<file path="src/rtl/gpio_bank.sv">
// Multi-port AVR-style GPIO bank: DDR/PORT/PIN/PCMSK per port, shared pin-change
// interrupt flag/enable registers, two-flop input synchroniser and optional PIN-write toggle.
module gpio_bank #(
  parameter int unsigned NUM_PORTS = 4,
  parameter int unsigned WIDTH     = 8,
  parameter int unsigned ADDR_W    = 5,
  parameter int unsigned TOGGLE_EN = 1
) (
  input  logic                       clk,
  input  logic                       clr,
  input  logic [ADDR_W-1:0]          addr,
  input  logic                       wr_en,
  input  logic [WIDTH-1:0]           wr_data,
  output logic [WIDTH-1:0]           rd_data,
  input  logic                       pud,
  input  logic [NUM_PORTS*WIDTH-1:0] pin_in,
  output logic [NUM_PORTS*WIDTH-1:0] port_out,
  output logic [NUM_PORTS*WIDTH-1:0] ddr_out,
  output logic [NUM_PORTS*WIDTH-1:0] pullup_en,
  output logic [NUM_PORTS-1:0]       irq
);

  localparam int unsigned TOT_W  = NUM_PORTS * WIDTH;
  localparam int unsigned IDX_W  = ADDR_W - 2;
  localparam int unsigned GLOB_A = 4 * NUM_PORTS;

  localparam logic [1:0] SEL_PIN   = 2'd0;
  localparam logic [1:0] SEL_DDR   = 2'd1;
  localparam logic [1:0] SEL_PORT  = 2'd2;
  localparam logic [1:0] SEL_PCMSK = 2'd3;
  localparam logic [1:0] SETTLED   = 2'd3;

  logic [NUM_PORTS-1:0][WIDTH-1:0] r_ddr;
  logic [NUM_PORTS-1:0][WIDTH-1:0] r_port;
  logic [NUM_PORTS-1:0][WIDTH-1:0] r_pcmsk;
  logic [NUM_PORTS-1:0][WIDTH-1:0] r_sync1;
  logic [NUM_PORTS-1:0][WIDTH-1:0] r_sync2;
  logic [NUM_PORTS-1:0][WIDTH-1:0] r_prev;
  logic [NUM_PORTS-1:0]            r_pcifr;
  logic [NUM_PORTS-1:0]            r_pcicr;
  logic [1:0]                      r_settle;

  logic [NUM_PORTS-1:0] w_port_hit;
  logic [1:0]           w_sel;
  logic                 w_pcifr_hit;
  logic                 w_pcicr_hit;
  logic [NUM_PORTS-1:0] w_chg;
  logic                 w_armed;
  logic [NUM_PORTS-1:0] w_set;
  logic [NUM_PORTS-1:0] w_clr_mask;

  // Address decode: upper bits pick the port, low two bits pick the register
  always_comb begin
    w_port_hit  = '0;
    w_sel       = addr[1:0];
    w_pcifr_hit = (addr == ADDR_W'(GLOB_A));
    w_pcicr_hit = (addr == ADDR_W'(GLOB_A + 1));
    for (int p = 0; p < int'(NUM_PORTS); p++) begin
      w_port_hit[p] = (addr[ADDR_W-1:2] == IDX_W'(p));
    end
  end

  // Pad input synchroniser plus one history stage for change detection
  always_ff @(posedge clk) begin
    if (clr) begin
      r_sync1 <= '0;
      r_sync2 <= '0;
      r_prev  <= '0;
    end else begin
      r_sync1 <= pin_in;
      r_sync2 <= r_sync1;
      r_prev  <= r_sync2;
    end
  end

  // Holds off flag setting while the synchroniser refills after reset
  always_ff @(posedge clk) begin
    if (clr) begin
      r_settle <= '0;
    end else if (r_settle != SETTLED) begin
      r_settle <= r_settle + 2'd1;
    end
  end

  assign w_armed = (r_settle == SETTLED);

  always_comb begin
    w_chg = '0;
    for (int p = 0; p < int'(NUM_PORTS); p++) begin
      w_chg[p] = |((r_sync2[p] ^ r_prev[p]) & r_pcmsk[p]);
    end
  end

  assign w_set      = w_chg & {NUM_PORTS{w_armed}};
  assign w_clr_mask = (wr_en && w_pcifr_hit) ? wr_data[NUM_PORTS-1:0] : '0;

  // Per-port register writes; PIN writes toggle PORT when enabled
  always_ff @(posedge clk) begin
    if (clr) begin
      r_ddr   <= '0;
      r_port  <= '0;
      r_pcmsk <= '0;
      r_pcicr <= '0;
    end else if (wr_en) begin
      for (int p = 0; p < int'(NUM_PORTS); p++) begin
        if (w_port_hit[p]) begin
          case (w_sel)
            SEL_PIN: begin
              if (TOGGLE_EN != 0) begin
                r_port[p] <= r_port[p] ^ wr_data;
              end
            end
            SEL_DDR:   r_ddr[p]   <= wr_data;
            SEL_PORT:  r_port[p]  <= wr_data;
            SEL_PCMSK: r_pcmsk[p] <= wr_data;
            default:   ;
          endcase
        end
      end
      if (w_pcicr_hit) begin
        r_pcicr <= wr_data[NUM_PORTS-1:0];
      end
    end
  end

  // Flags are write-1-to-clear; a simultaneous set event wins
  always_ff @(posedge clk) begin
    if (clr) begin
      r_pcifr <= '0;
    end else begin
      r_pcifr <= (r_pcifr & ~w_clr_mask) | w_set;
    end
  end

  always_comb begin
    rd_data = '0;
    for (int p = 0; p < int'(NUM_PORTS); p++) begin
      if (w_port_hit[p]) begin
        case (w_sel)
          SEL_PIN:   rd_data = r_sync2[p];
          SEL_DDR:   rd_data = r_ddr[p];
          SEL_PORT:  rd_data = r_port[p];
          SEL_PCMSK: rd_data = r_pcmsk[p];
          default:   rd_data = '0;
        endcase
      end
    end
    if (w_pcifr_hit) begin
      rd_data = WIDTH'(r_pcifr);
    end
    if (w_pcicr_hit) begin
      rd_data = WIDTH'(r_pcicr);
    end
  end

  assign port_out  = r_port;
  assign ddr_out   = r_ddr;
  assign pullup_en = ~r_ddr & r_port & {TOT_W{~pud}};
  assign irq       = r_pcifr & r_pcicr;

endmodule

</file>
<file path="config.mk">
export PLATFORM = asap7
export DESIGN_NAME = gpio_bank
export DESIGN_NICKNAME = d
export VERILOG_FILES = /design/src/rtl/gpio_bank.sv
export SDC_FILE = /design/constraint.sdc
export NUM_CORES = 1
export LEC_CHECK = 0
export ABC_AREA = 1
export BUFFER_PORTS_ARGS = -buffer_cell BUFx2_ASAP7_75t_R
export CORE_ASPECT_RATIO = 1.4
export CORE_UTILIZATION = 40
export CORNER = BC
export CTS_BUF_LIST = BUFx8_ASAP7_75t_R
export CTS_CLUSTER_SIZE = 14
export DETAILED_ROUTE_END_ITERATION = 8
export SYNTH_ARGS = -nofsm -noshare
export SYNTH_HDL_FRONTEND = slang
export SYNTH_SLANG_ARGS = --single-unit
</file>
<file path="constraint.sdc">
# times in ps, capacitances in fF
create_clock -name clk -period 340 [get_ports clk]
set_input_delay 17 -clock clk [delete_from_list [all_inputs] [get_ports clk]]
set_output_delay 17 -clock clk [all_outputs]
set_load 2 [all_outputs]
</file>
* Word level (Yosys, flattened, before mapping)
Index checks and enable logic that the tools add are counted.
** Operators by class
- Add/sub/neg operators :: 1
- Equal/unequal tests :: 10
- Multiplexer cells :: 15
- Bitwise logic cells :: 21
- Reductions and logical operators :: 21
** Operator list (count)
- $pmux 8 s4 :: 4
- $and 32x32->32 :: 2
- $pmux 8 s2 :: 4
- $xor 8x8->8 :: 8
- $mux 8 :: 6
- $reduce_and 3->1 :: 12
- $and 8x8->8 :: 4
- $not 32->32 :: 1
- $reduce_or 8->1 :: 4
- $and 4x4->4 :: 3
- $eq 5x5->1 const B :: 2
- $eq 2x2->1 const B :: 3
- $eq 3x2->1 const B :: 2
- $mux 4 :: 1
- $not 4->4 :: 1
- $or 4x4->4 :: 1
- $eq 3x1->1 const B :: 1
- $logic_not 3->1 :: 1
- $add 2x1->2 const B :: 1
- $eq 2x1->1 const B :: 1
- $logic_not 2->1 :: 1
- $ne 2x2->1 const B :: 1
- $reduce_and 2->1 :: 1
- $reduce_bool 2->1 :: 1
- other kinds (2) :: 2
** Storage, ports and cells
- Register bits after elaboration :: 202
- Output and inout bits :: 108
- Logic and storage cells :: 95

* Depth between registers and ports, before layout
Gate-level depths: netlist of the first run.
- Word-level depth :: 8
- Mapped depth :: 9

* Least setup slack after synthesis of the first run
OpenSTA, ideal clock, no wires.
- Path kind :: input-to-output
- From :: in addr[0]
- To :: out rd_data[5]
- Arrival :: 146.6 ps
- Data required time :: 323.0 ps
- Slack :: 176.4 ps
- Stages on the path :: 9
- Path buffers :: 3
- Cells stage by stage :: BUFx6f INVx4 NOR2x2 BUFx4f BUFx6f AOI22x1 AOI21x1 NOR2x1 NAND3x1
** On the way
- Cells in the longest elaborated chain, start to end :: 8
- Elaborated cells between the ends (all ways) :: 16
- Classes of those cells :: eq/ne (5); mux (10); reduce/logical (1)
** Ends and longest elaborated chain
- start: declaration :: line 11 : input logic [ADDR_W-1:0] addr,
- $eq 2x2->1, or another cell as far along :: line 139 : case (w_sel)
- $pmux 8 s4 :: line 139
- $mux 8 (4 in series) :: line 138 : if (w_port_hit[p]) begin
- $mux 8 :: line 148 : if (w_pcifr_hit) begin
- $mux 8 * :: line 151 : if (w_pcicr_hit) begin
- end: declaration :: line 14 : output logic [WIDTH-1:0] rd_data,
Every way passes the cells marked *; elsewhere a longest branch is shown, timed or not.

* Worst setup path in the final report of the first run
- From :: in addr[1]
- To :: out rd_data[3]
Same word-level chain as after synthesis.

==> results of run 1 <==
## power groups by stage
stage          combinational, mW  sequential, mW  clock [mW]
6_report                   0.244           0.942       0.767
5_1_grt                    0.253           0.943       0.804
4_1_cts                    0.243           0.943       0.773
3_5_place_dp               0.206           0.969           0
3_3_place_gp               0.205           0.969           0
2_1_floorplan              0.174           0.966           0
## through the flow
step | util (%) | hold slack, ps | setup WS [ps] | power (mW) | instance area, sq um
6_report | 48.0 | 2.91 | 85.8 | 1.95 | 178
5_1_grt | 48.0 | 0.143 | 78.7 | 2.00 | 178
4_1_cts | 48.0 | 0.0324 | 90.1 | 1.96 | 178
3_5_place_dp | 43.5 | 30.8 | 91.5 | 1.18 | 161
3_3_place_gp | 43.5 | 30.9 | 92.6 | 1.17 | 161
2_1_floorplan | - | 19.2 | 176 | 1.14 | 151
## worst min-delay path: stages
cell,delay (ps)
BUFx2,10
BUFx2,26
OA21x2,23
## cell families after synthesis
logic type	Yosys count	share of synthesized area (%)
AO/OA/AOI/OAI	327	26.0
XOR/XNOR	52	5.54
buffers and inverters	212	8.42
flip-flops	202	39.1
AND/OR/NAND/NOR	340	20.9
## cell usage in the layout (no fill, tap or decap), types with 9 or more instances in the layout
master      n
BUFx2     300
OR2x2      12
XOR2x2     28
OAI21x1    23
XNOR2x2    24
NAND2x1    67
OA22x2      9
AND3x1     42
NOR3x1     13
AOI22x1    39
AOI211x1   28
AOI21x1   122
AND2x2     34
AO21x1     52
INVx1     141
NOR2x1    157
DFFHQNx1  202
OA21x2     46
BUFx8      32
## sequential cells by signal, summed over array words and instances, names as in the netlist
register / cells
ddr_out: 32
port_out: 32
r_pcmsk: 32
r_prev: 32
r_sync1: 32
r_sync2: 32
r_pcicr: 4
r_pcifr: 4
r_settle: 2
## metal layers
metal	share of wire, %	routed length [um]
M7	0	0
M4	7.7	296
M5	2.9	111
M3	51	1990
M2	38	1470
M6	0	0
## cell usage after synthesis, drive strengths merged
cell | number | area share [%]
AND2 | 35 | 2.1
AND3 | 42 | 2.4
AO21 | 52 | 3.0
AO22 | 3 | 0.26
AOI21 | 122 | 9.5
AOI211 | 28 | 3.3
AOI22 | 39 | 3.8
BUF | 73 | 4.3
DFFHQN | 202 | 39
INV | 139 | 4.1
NAND2 | 69 | 4.1
NAND3 | 5 | 0.53
NOR2 | 160 | 9.4
NOR3 | 13 | 1.4
OA21 | 46 | 3.1
OA22 | 9 | 0.87
OAI21 | 23 | 1.8
OAI22 | 5 | 0.48
OR2 | 12 | 0.70
OR3 | 3 | 0.17
OR4 | 1 | 0.068
XNOR2 | 24 | 2.6
XOR2 | 28 | 3.0
## final timing paths
kind          startpoint     endpoint  slack [ps]  cells after the start
max reg2reg  r_sync2[21]   r_pcifr[2]         196                      6
max              addr[1]   rd_data[3]          86                     10
min           wr_data[0]   ddr_out[0]           3                      3
min reg2reg  r_sync1[14]  r_sync2[14]          32                      1
## cell type report
| cell class | count | area (sq um) | share of cell area, % |
|---|---|---|---|
| multi-input cells | 719 | 78.9 | 44.3 |
| flip-flops and latches | 202 | 58.9 | 33.1 |
| repair buffers | 309 | 22.9 | 12.9 |
| inverters | 139 | 6.21 | 3.49 |
| clock buffers | 32 | 5.60 | 3.14 |
| well taps | 168 | 4.90 | 2.75 |
| clock inverters | 11 | 0.627 | 0.352 |
==> results.md, run 1 <==
* PD cells at about 11000 nW/um^2
* Sequential power share at approximately 48%
* Fill cells at 2003
* Max-Cap Viols at 0
* Drt first pass iters at 4
* Fin Setup TNS at 0 ps
* Seq/Total Area, Yosys at between 30 and 40%
* CTS clk-pin slew, worst paths at 12 ps
* GPL Wtd Cong at approximately 0.59
* Most used routing layer: M2
* Largest net degree at the start of global routing at 67
* CP max stage delay at around 46 ps
* Ratio of cells with drive above 1 in the final layout at 36.0%
* Non-filler cells, final at between 1500 and 2000
* Synth warnings at 1
* Core footprint at approximately 370 sq um
* WL/cell at approximately 2.4 um
* Detailed placement HPWL at between 2000 and 3000 um
* Synth Cell Area at 151 sq um
* Leakage Power at around 110 nW
* # setup viols final at 0
* Antenna Diode Count at 0
* Psw at around 490 uW
* DIE AREA at 459 sq um
* Max Root-Sink Buffers at 3
* Cell family with most CP delay: buffers and inverters
* Post-route clock period utilization at 74.8%
* VDD IR max at ~0.0046 V
* Worst Path Arrival at between 200 and 250 ps
* Min Tclk post-route at 254 ps
* Crit path required time at ~320 ps
* Post-CTS Setup Bufs at 0
* Placed cells at 1392
* Skew-Pair Late Insertion Delay at 62 ps
* CP Max Fanout at 23
* Root buffer cell: BUFx8
* Clk pwr share at 39.3%
* Post-DRT Antenna Nets at 0
* First-pass GRT wire length at around 5700 um
* M4 usage at roughly 1.8%
* PortBufs at approximately 160
* Final Routed Wirelength at 3870 um
* Slew Limit Fails at 0
* Cell-internal power at ~1.5 mW
* Crit Path Category: input pin to output port
* Initial Util at between 40 and 50%
* Startpoint types: input pin
* Cells after Synth at between 1000 and 1500
* Worst-Margin Slew at about 180 ps
* Residual DRC at 0
* Synthesis-stage register bit count at approximately 200
* Element type at the critical path end: output port
* # rows at 84
* HP Class: input pin to flop
* Hold_buf cts at around 150
* GR Layer Usage M2 at between 20% and 30%
* Post-cts sizing count at 0
* M3 Usage GRT at between 20% and 30%
* Synthesized net count at 1182
* Logic pwr share at 12.5%
* DR vias at ~11000
* Final Hold Vio Count at 0
* Status: finished, final reports clean
* Grt ovf at 0
* Num CTS Buffers at 24
* CTS tree: built
* Cells along the critical path: BUFx2 > BUFx3 > NAND2x1 > BUFx6f > NOR2x1 > NOR2x1 > AOI21x1 > NOR3x1 > AOI21x1 > BUFx2
* GR Util All Layers at 10.0%
* Nets at between 1000 and 1500
* Die width at roughly 18 um
* Via/cell ratio at about 6.8
* Slowest-stage cell, CP: NAND2x1
* Post-synth cell types at 34
* Skew final at 3.33 ps
* CTS sink count at ~200
* Slew margin rel. at ~45%
* CP Buf/Inv Count at 4
* H-tree Lvls at 1
* Io pins at 157
* Synth Area per Inst at around 0.13 sq um
* Die H at between 20 and 25 um
* Vias in the first global route at approximately 10000
* RSZ-0062 raised after global routing: no
* Synthesis-to-layout area growth at 18.3%
* Drt initial violations at about 180
* Sw Ratio at between 20% and 30%
* Fmax at a little under 4000 MHz
(Power assumes the default switching activity.)
==> inputs of run 2 (changes only) <==
- ABC_AREA: 1 -> 0
- clock period: 340 -> 230 ps (I/O delays scaled with it)
==> results.md, run 2 <==
* Via/cell ratio at 6.98
* Worst-Margin Slew at ~110 ps
* PD cells at around 16000 nW/um^2
* Ratio of cells with drive above 1 in the final layout at about half
* CTS tree: built
* Initial Util at 40.5%
* Leakage Power at around 110 nW
* Io pins at 157
* Drt first pass iters at 6
* DR vias at approximately 10000
* Fill cells at 1806
* CTS sink count at slightly above 200
* Cells after Synth at around 1000
* CP max stage delay at 44 ps
* First-pass GRT wire length at slightly above 5000 um
* Min Tclk post-route at 239 ps
* WL/cell at around 2.3 um
* Fin worst setup slack at -8.59 ps
* Grt ovf at 0
* Max Root-Sink Buffers at 3
* RSZ-0062 raised after global routing: yes
* Cells along the critical path: NAND2x1 > OA211x2 > AO21x1 > AO222x2 > OR4x1 > BUFx3
* Skew final at 2.76 ps
* Startpoint types: flop
* Core footprint at ~340 sq um
* # setup viols final at 2
* Multi-input gate area at roughly 70 sq um
* Pre-CTS WS at between 30 and 40 ps
* WHS Path Cells at 4
* Post-route clock period utilization at 104%
* VDD IR max at between 0.006 and 0.007 V
* GR Layer Usage M2 at ~22%
* Leading area contributor after synthesis: DFFHQNx1
* DIE AREA at about 430 sq um
* Violated checks: negative setup slack
* Crit Path Category: flop to output port
* Detailed placement HPWL at roughly 2500 um
* Final Core Density at 49.1%
* Final Hold Vio Count at 0
* GR Util All Layers at a little under a tenth
* CTS clk-pin slew, worst paths at approximately 12 ps
* Most common cell after layout, fill and taps aside: BUFx2
* Die width at approximately 18 um
* Post-DRT Antenna Nets at 0
* CP Max Fanout at 2
* Drt initial violations at 331
* Max-Cap Viols at 0
* Most frequent cell after synthesis: DFFHQNx1
* Final Routed Wirelength at 3450 um
* Antenna Diode Count at 0
* Largest net degree at the start of global routing at 71
* PortBufs at around 160
* H-tree Lvls at 1
* Die H at 24.1 um
* Root buffer cell: BUFx8
* Most used routing layer: M2
* Share of the synthesized area in the top cell type at between 40 and 50%
* M3 Usage GRT at between 15 and 20%
* Synth area leaders: DFFHQNx1 (42%), OA211x2 (12%), NOR2x1 (5.2%)
* Slew Limit Fails at 0
* R2r worst-path depth at 5
* Async set-reset flop share out of synthesis at 0%
* GPL Wtd Cong at just under 0.6
* Crit path required time at about 220 ps
* Nets at 1370
* Residual DRC at 0
* Fmax at 4190 MHz
* Synth Area per Inst at 0.135 sq um
* Slew margin rel. at about 65%
* Status: complete, but fails checks
* Most frequent cells in the layout: BUFx2 (289), DFFHQNx1 (197), OA211x2 (149)
* Num CTS Buffers at 23
* Post-synth cell types at 38
* Skew-Pair Late Insertion Delay at between 60 and 70 ps
* Synthesis-stage register bit count at 202
* Vias in the first global route at slightly above 9000
* Element type at the critical path end: output port
* Synth warnings at 1
* M4 usage at 1.90%
* # rows at between 80 and 90
* Seq/Total Area, Yosys at a little over two fifths
* Post-synth top cells: DFFHQNx1 (202), OA211x2 (149), INVx1 (108)
* HP Class: input pin to flop
* Register area at about 59 sq um
* Synthesis-to-layout area growth at 21.2%
* Most used DFF post-synth: DFFHQNx1
* Slowest-stage cell, CP: DFFHQNx1
* Worst Path Arrival at 227 ps
* Synthesized net count at approximately 1100
* Synth Cell Area at approximately 140 sq um
==> run 2: changes by cell type after synthesis, moves of 9 or more <==
cell,delta
AO21x1,+27
INVx1,-26
XOR2x2,-22
NOR3x1,-12
OA211x2,+149
BUFx2,+15
AOI22x1,-33
AOI21x1,-120
NOR2x1,-74
AND2x2,+9
OAI21x1,-21
==> run 2: where the power goes <==
group          internal (mW)  leakage, nW  switching, mW
Sequential              1.36         33.2         0.0270
Combinational          0.171         76.6          0.167
Clock                  0.554         4.38          0.452
==> run 2: repair_timing <==
action                     4_1_cts  5_1_grt
pin swaps                        3        6
resized for setup               10        7
setup buffers                   22       12
hold buffers                   140        0
setup endpoints to repair        7        8
hold endpoints to repair       160        0
==> run 2: path summary, 6_finish.rpt <==
kind / from / end / slack, ps
setup / recovery: port_out[17] / rd_data[1] / -9
setup reg to reg: r_sync2[26] / r_pcifr[3] / 83
hold reg to reg: r_sync1[8] / r_sync2[8] / 32
hold / removal: clr / r_pcifr[3] / 7
==> run 2: layer usage <==
layer	vias up	wire length (um)	share of wire (%)
M3	572	1670	48
M4	102	284	8.2
M2	5616	1390	40
M6	0	0	0
M5	2	108	3.1
M1	4129	-	-
M7	-	0	0
==> run 2: kinds of logic after synthesis <==
kind of cell	Yosys count	share of synthesized area [%]
XOR/XNOR	32	3.67
flip-flops	202	42.2
AO/OA/AOI/OAI	341	28.5
AND/OR/NAND/NOR	266	17.3
buffers and inverters	191	8.35
==> run 2: final cells by class <==
class | instances | area share [%]
flip-flops and latches | 202 | 34.8
well taps | 162 | 2.79
multi-input cells | 639 | 40.8
clock inverters | 6 | 0.164
inverters | 109 | 2.89
repair buffers | 346 | 15.6
clock buffers | 28 | 2.89
==> run 2: worst max-delay path, delay by kind of cell (launching register included) <==
family / cells / cell delay (ps)
compound gates: 3 / 70
buf+inv: 1 / 16
flops: 1 / 44
simple gates: 2 / 35
==> run 2: through the flow <==
step | TNS (ps) | instance area, sq um | cells | hold WS, ps | power [mW]
after global routing | -51.3 | 169 | 1492 | 5.38 | 2.80
after CTS | -21.4 | 168 | 1480 | 5.58 | 2.74
after detailed placement | 0 | 151 | 1284 | 25.3 | 1.71
after floorplan | 0 | 140 | 1032 | 13.7 | 1.66
after global placement | 0 | 151 | 1284 | 25.4 | 1.71
final | -13.4 | 169 | 1492 | 7.34 | 2.73
==> inputs of run 3 (changes only) <==
- clock period: 230 -> 240 ps (I/O delays scaled with it)
==> results.md, run 3 (synthesized netlist as in run 2, its figures left out) <==
* Status: finished, final reports clean
* Slew margin rel. at between 60% and 70%
* Post-DRT Antenna Nets at 0
* Final Routed Wirelength at roughly 3500 um
* Largest net degree at the start of global routing at 71
* Fmax at ~4200 MHz
* Via/cell ratio at a little over 7
* Detailed placement HPWL at 2490 um
* # setup viols final at 0
* Grt ovf at 0
* PortBufs at 156
* GR Util All Layers at 9.44%
* Post-route clock period utilization at 99.3%
* DIE AREA at 429 sq um
* Die H at about 24 um
* Leakage Power at approximately 110 nW
* Most common cell after layout, fill and taps aside: BUFx2
* CTS tree: built
* Final instance area at 167 sq um
* R2r worst-path depth at 4
* Core footprint at roughly 340 sq um
* Slowest-stage cell, CP: DFFHQNx1
* Vias in the first global route at 9479
* Element type at the critical path end: output port
* Drt first pass iters at 4
* Initial Util at 40.5%
* Final Hold Vio Count at 0
* Placed cell areas at about 150 sq um
* M2 wire length at ~1400 um
* Slew Limit Fails at 0
* CTS clk-pin slew, worst paths at about 13 ps
* CP Max Fanout at 2
* Crit Path Category: flop to output port
* Residual DRC at 0
* CP max stage delay at around 43 ps
* Reg2Reg Launch Point: r_sync2[2]
* Hold EP: r_settle[0]
* Skew-Pair Late Insertion Delay at just over 60 ps
* Min Tclk post-route at 238 ps
* Antenna Diode Count at 0
* WL/cell at ~2.3 um
* Die width at around 18 um
* Root buffer cell: BUFx8
* # rows at 81
* R2R setup slack at 103 ps
* Final hold slack at ~3.6 ps
* Most frequent cells in the layout: BUFx2 (292), DFFHQNx1 (195), OA211x2 (149)
* Ratio of cells with drive above 1 in the final layout at 50.0%
* RSZ-0062 raised after global routing: yes
* WHS Path Cells at 4
* GPL Wtd Cong at 0.600
* Design Power at roughly 2.6 mW
* PD cells at 15500 nW/um^2
* Reg2Reg Capture Point: r_pcifr[0]
* Max Root-Sink Buffers at 3
* Worst-Margin Slew at between 100 and 150 ps
* Startpoint types: flop
* VDD IR max at between 0.005 and 0.006 V
* Nets at about 1300
* DR vias at a little over 10000
* Num CTS Buffers at 23
* Max-Cap Viols at 0
* First-pass GRT wire length at 5160 um
* HP Class: input pin to flop
* Worst Path Arrival at approximately 230 ps
* Routed M3 length at ~1700 um
* HP Start: clr
* Drt initial violations at 269
* H-tree Lvls at 1
* Cells along the critical path: NAND2x1 > OA211x2 > AO21x1 > AO222x2 > OR4x1 > BUFx3
* Io pins at 157
* Skew final at 2.98 ps
* DR WL M4 at ~300 um
* Synthesis-to-layout area growth at 19.7%
* CTS sink count at 202
* Crit path required time at ~230 ps
## run 3: worst max-delay path by stage
stage          cells past startpoint  slack (ps)           end         start
3_5_place_dp                       8          40    rd_data[0]       addr[1]
6_report                           6           2    rd_data[1]  port_out[17]
2_1_floorplan                      7          78  port_out[21]       addr[4]
3_3_place_gp                       8          40    rd_data[0]       addr[1]
5_1_grt                            6          -5    rd_data[1]  port_out[17]
4_1_cts                            6        -0.2    rd_data[1]  port_out[17]
## run 3: cell type report
type | count | area (sq um)
Fill cell | 1811 | 178
Multi-Input combinational cell | 639 | 69.2
Sequential cell | 202 | 59.0
Timing Repair Buffer | 324 | 24.4
Inverter | 109 | 4.86
Tap cell | 162 | 4.72
Clock buffer | 26 | 4.55
Clock inverter | 11 | 0.525
## run 3: what timing repair did
| action | 4_1_cts | 5_1_grt |
|---|---|---|
| setup buffers | 6 | 6 |
| setup endpoints to repair | 4 | 7 |
| pin swaps | 2 | 4 |
| gates resized for setup | 6 | 9 |
| hold buffers | 142 | 0 |
| endpoints found under the hold margin | 119 | 0 |
## run 3: where the power goes
group | switching (mW) | total [mW] | internal [mW] | leakage [nW]
combinational | 0.157 | 0.316 | 0.159 | 73.5
sequential | 0.0275 | 1.33 | 1.31 | 33.3
clock | 0.444 | 0.943 | 0.499 | 4.19
## run 3: worst max-delay path, delay by kind of cell, from the launching register on
| family | cells | cell delay, ps |
|---|---|---|
| flops | 1 | 43 |
| buf+inv | 1 | 16 |
| simple gates | 2 | 35 |
| compound gates | 3 | 71 |
## run 3: per-layer routing
layer | share of wire [%] | GRT usage, % | vias to the layer above
M6 | 0 | 0 | 0
M7 | 0 | 0 | -
M3 | 49 | 19.9 | 581
M4 | 8.6 | 2.10 | 100
M5 | 2.7 | 2.00 | 0
M1 | - | - | 4088
M2 | 39 | 21.8 | 5603
## run 3: per-stage QoR
stage | setup TNS [ps] | worst slack, ps | cells | utilization [%]
6_report | 0 | 1.64 | 1473 | 48.5
2_1_floorplan | 0 | 77.7 | 1032 | -
3_5_place_dp | 0 | 40.0 | 1282 | 43.6
4_1_cts | -0.235 | -0.235 | 1467 | 48.3
5_1_grt | -12.9 | -4.74 | 1473 | 48.5
3_3_place_gp | 0 | 40.2 | 1282 | 43.6
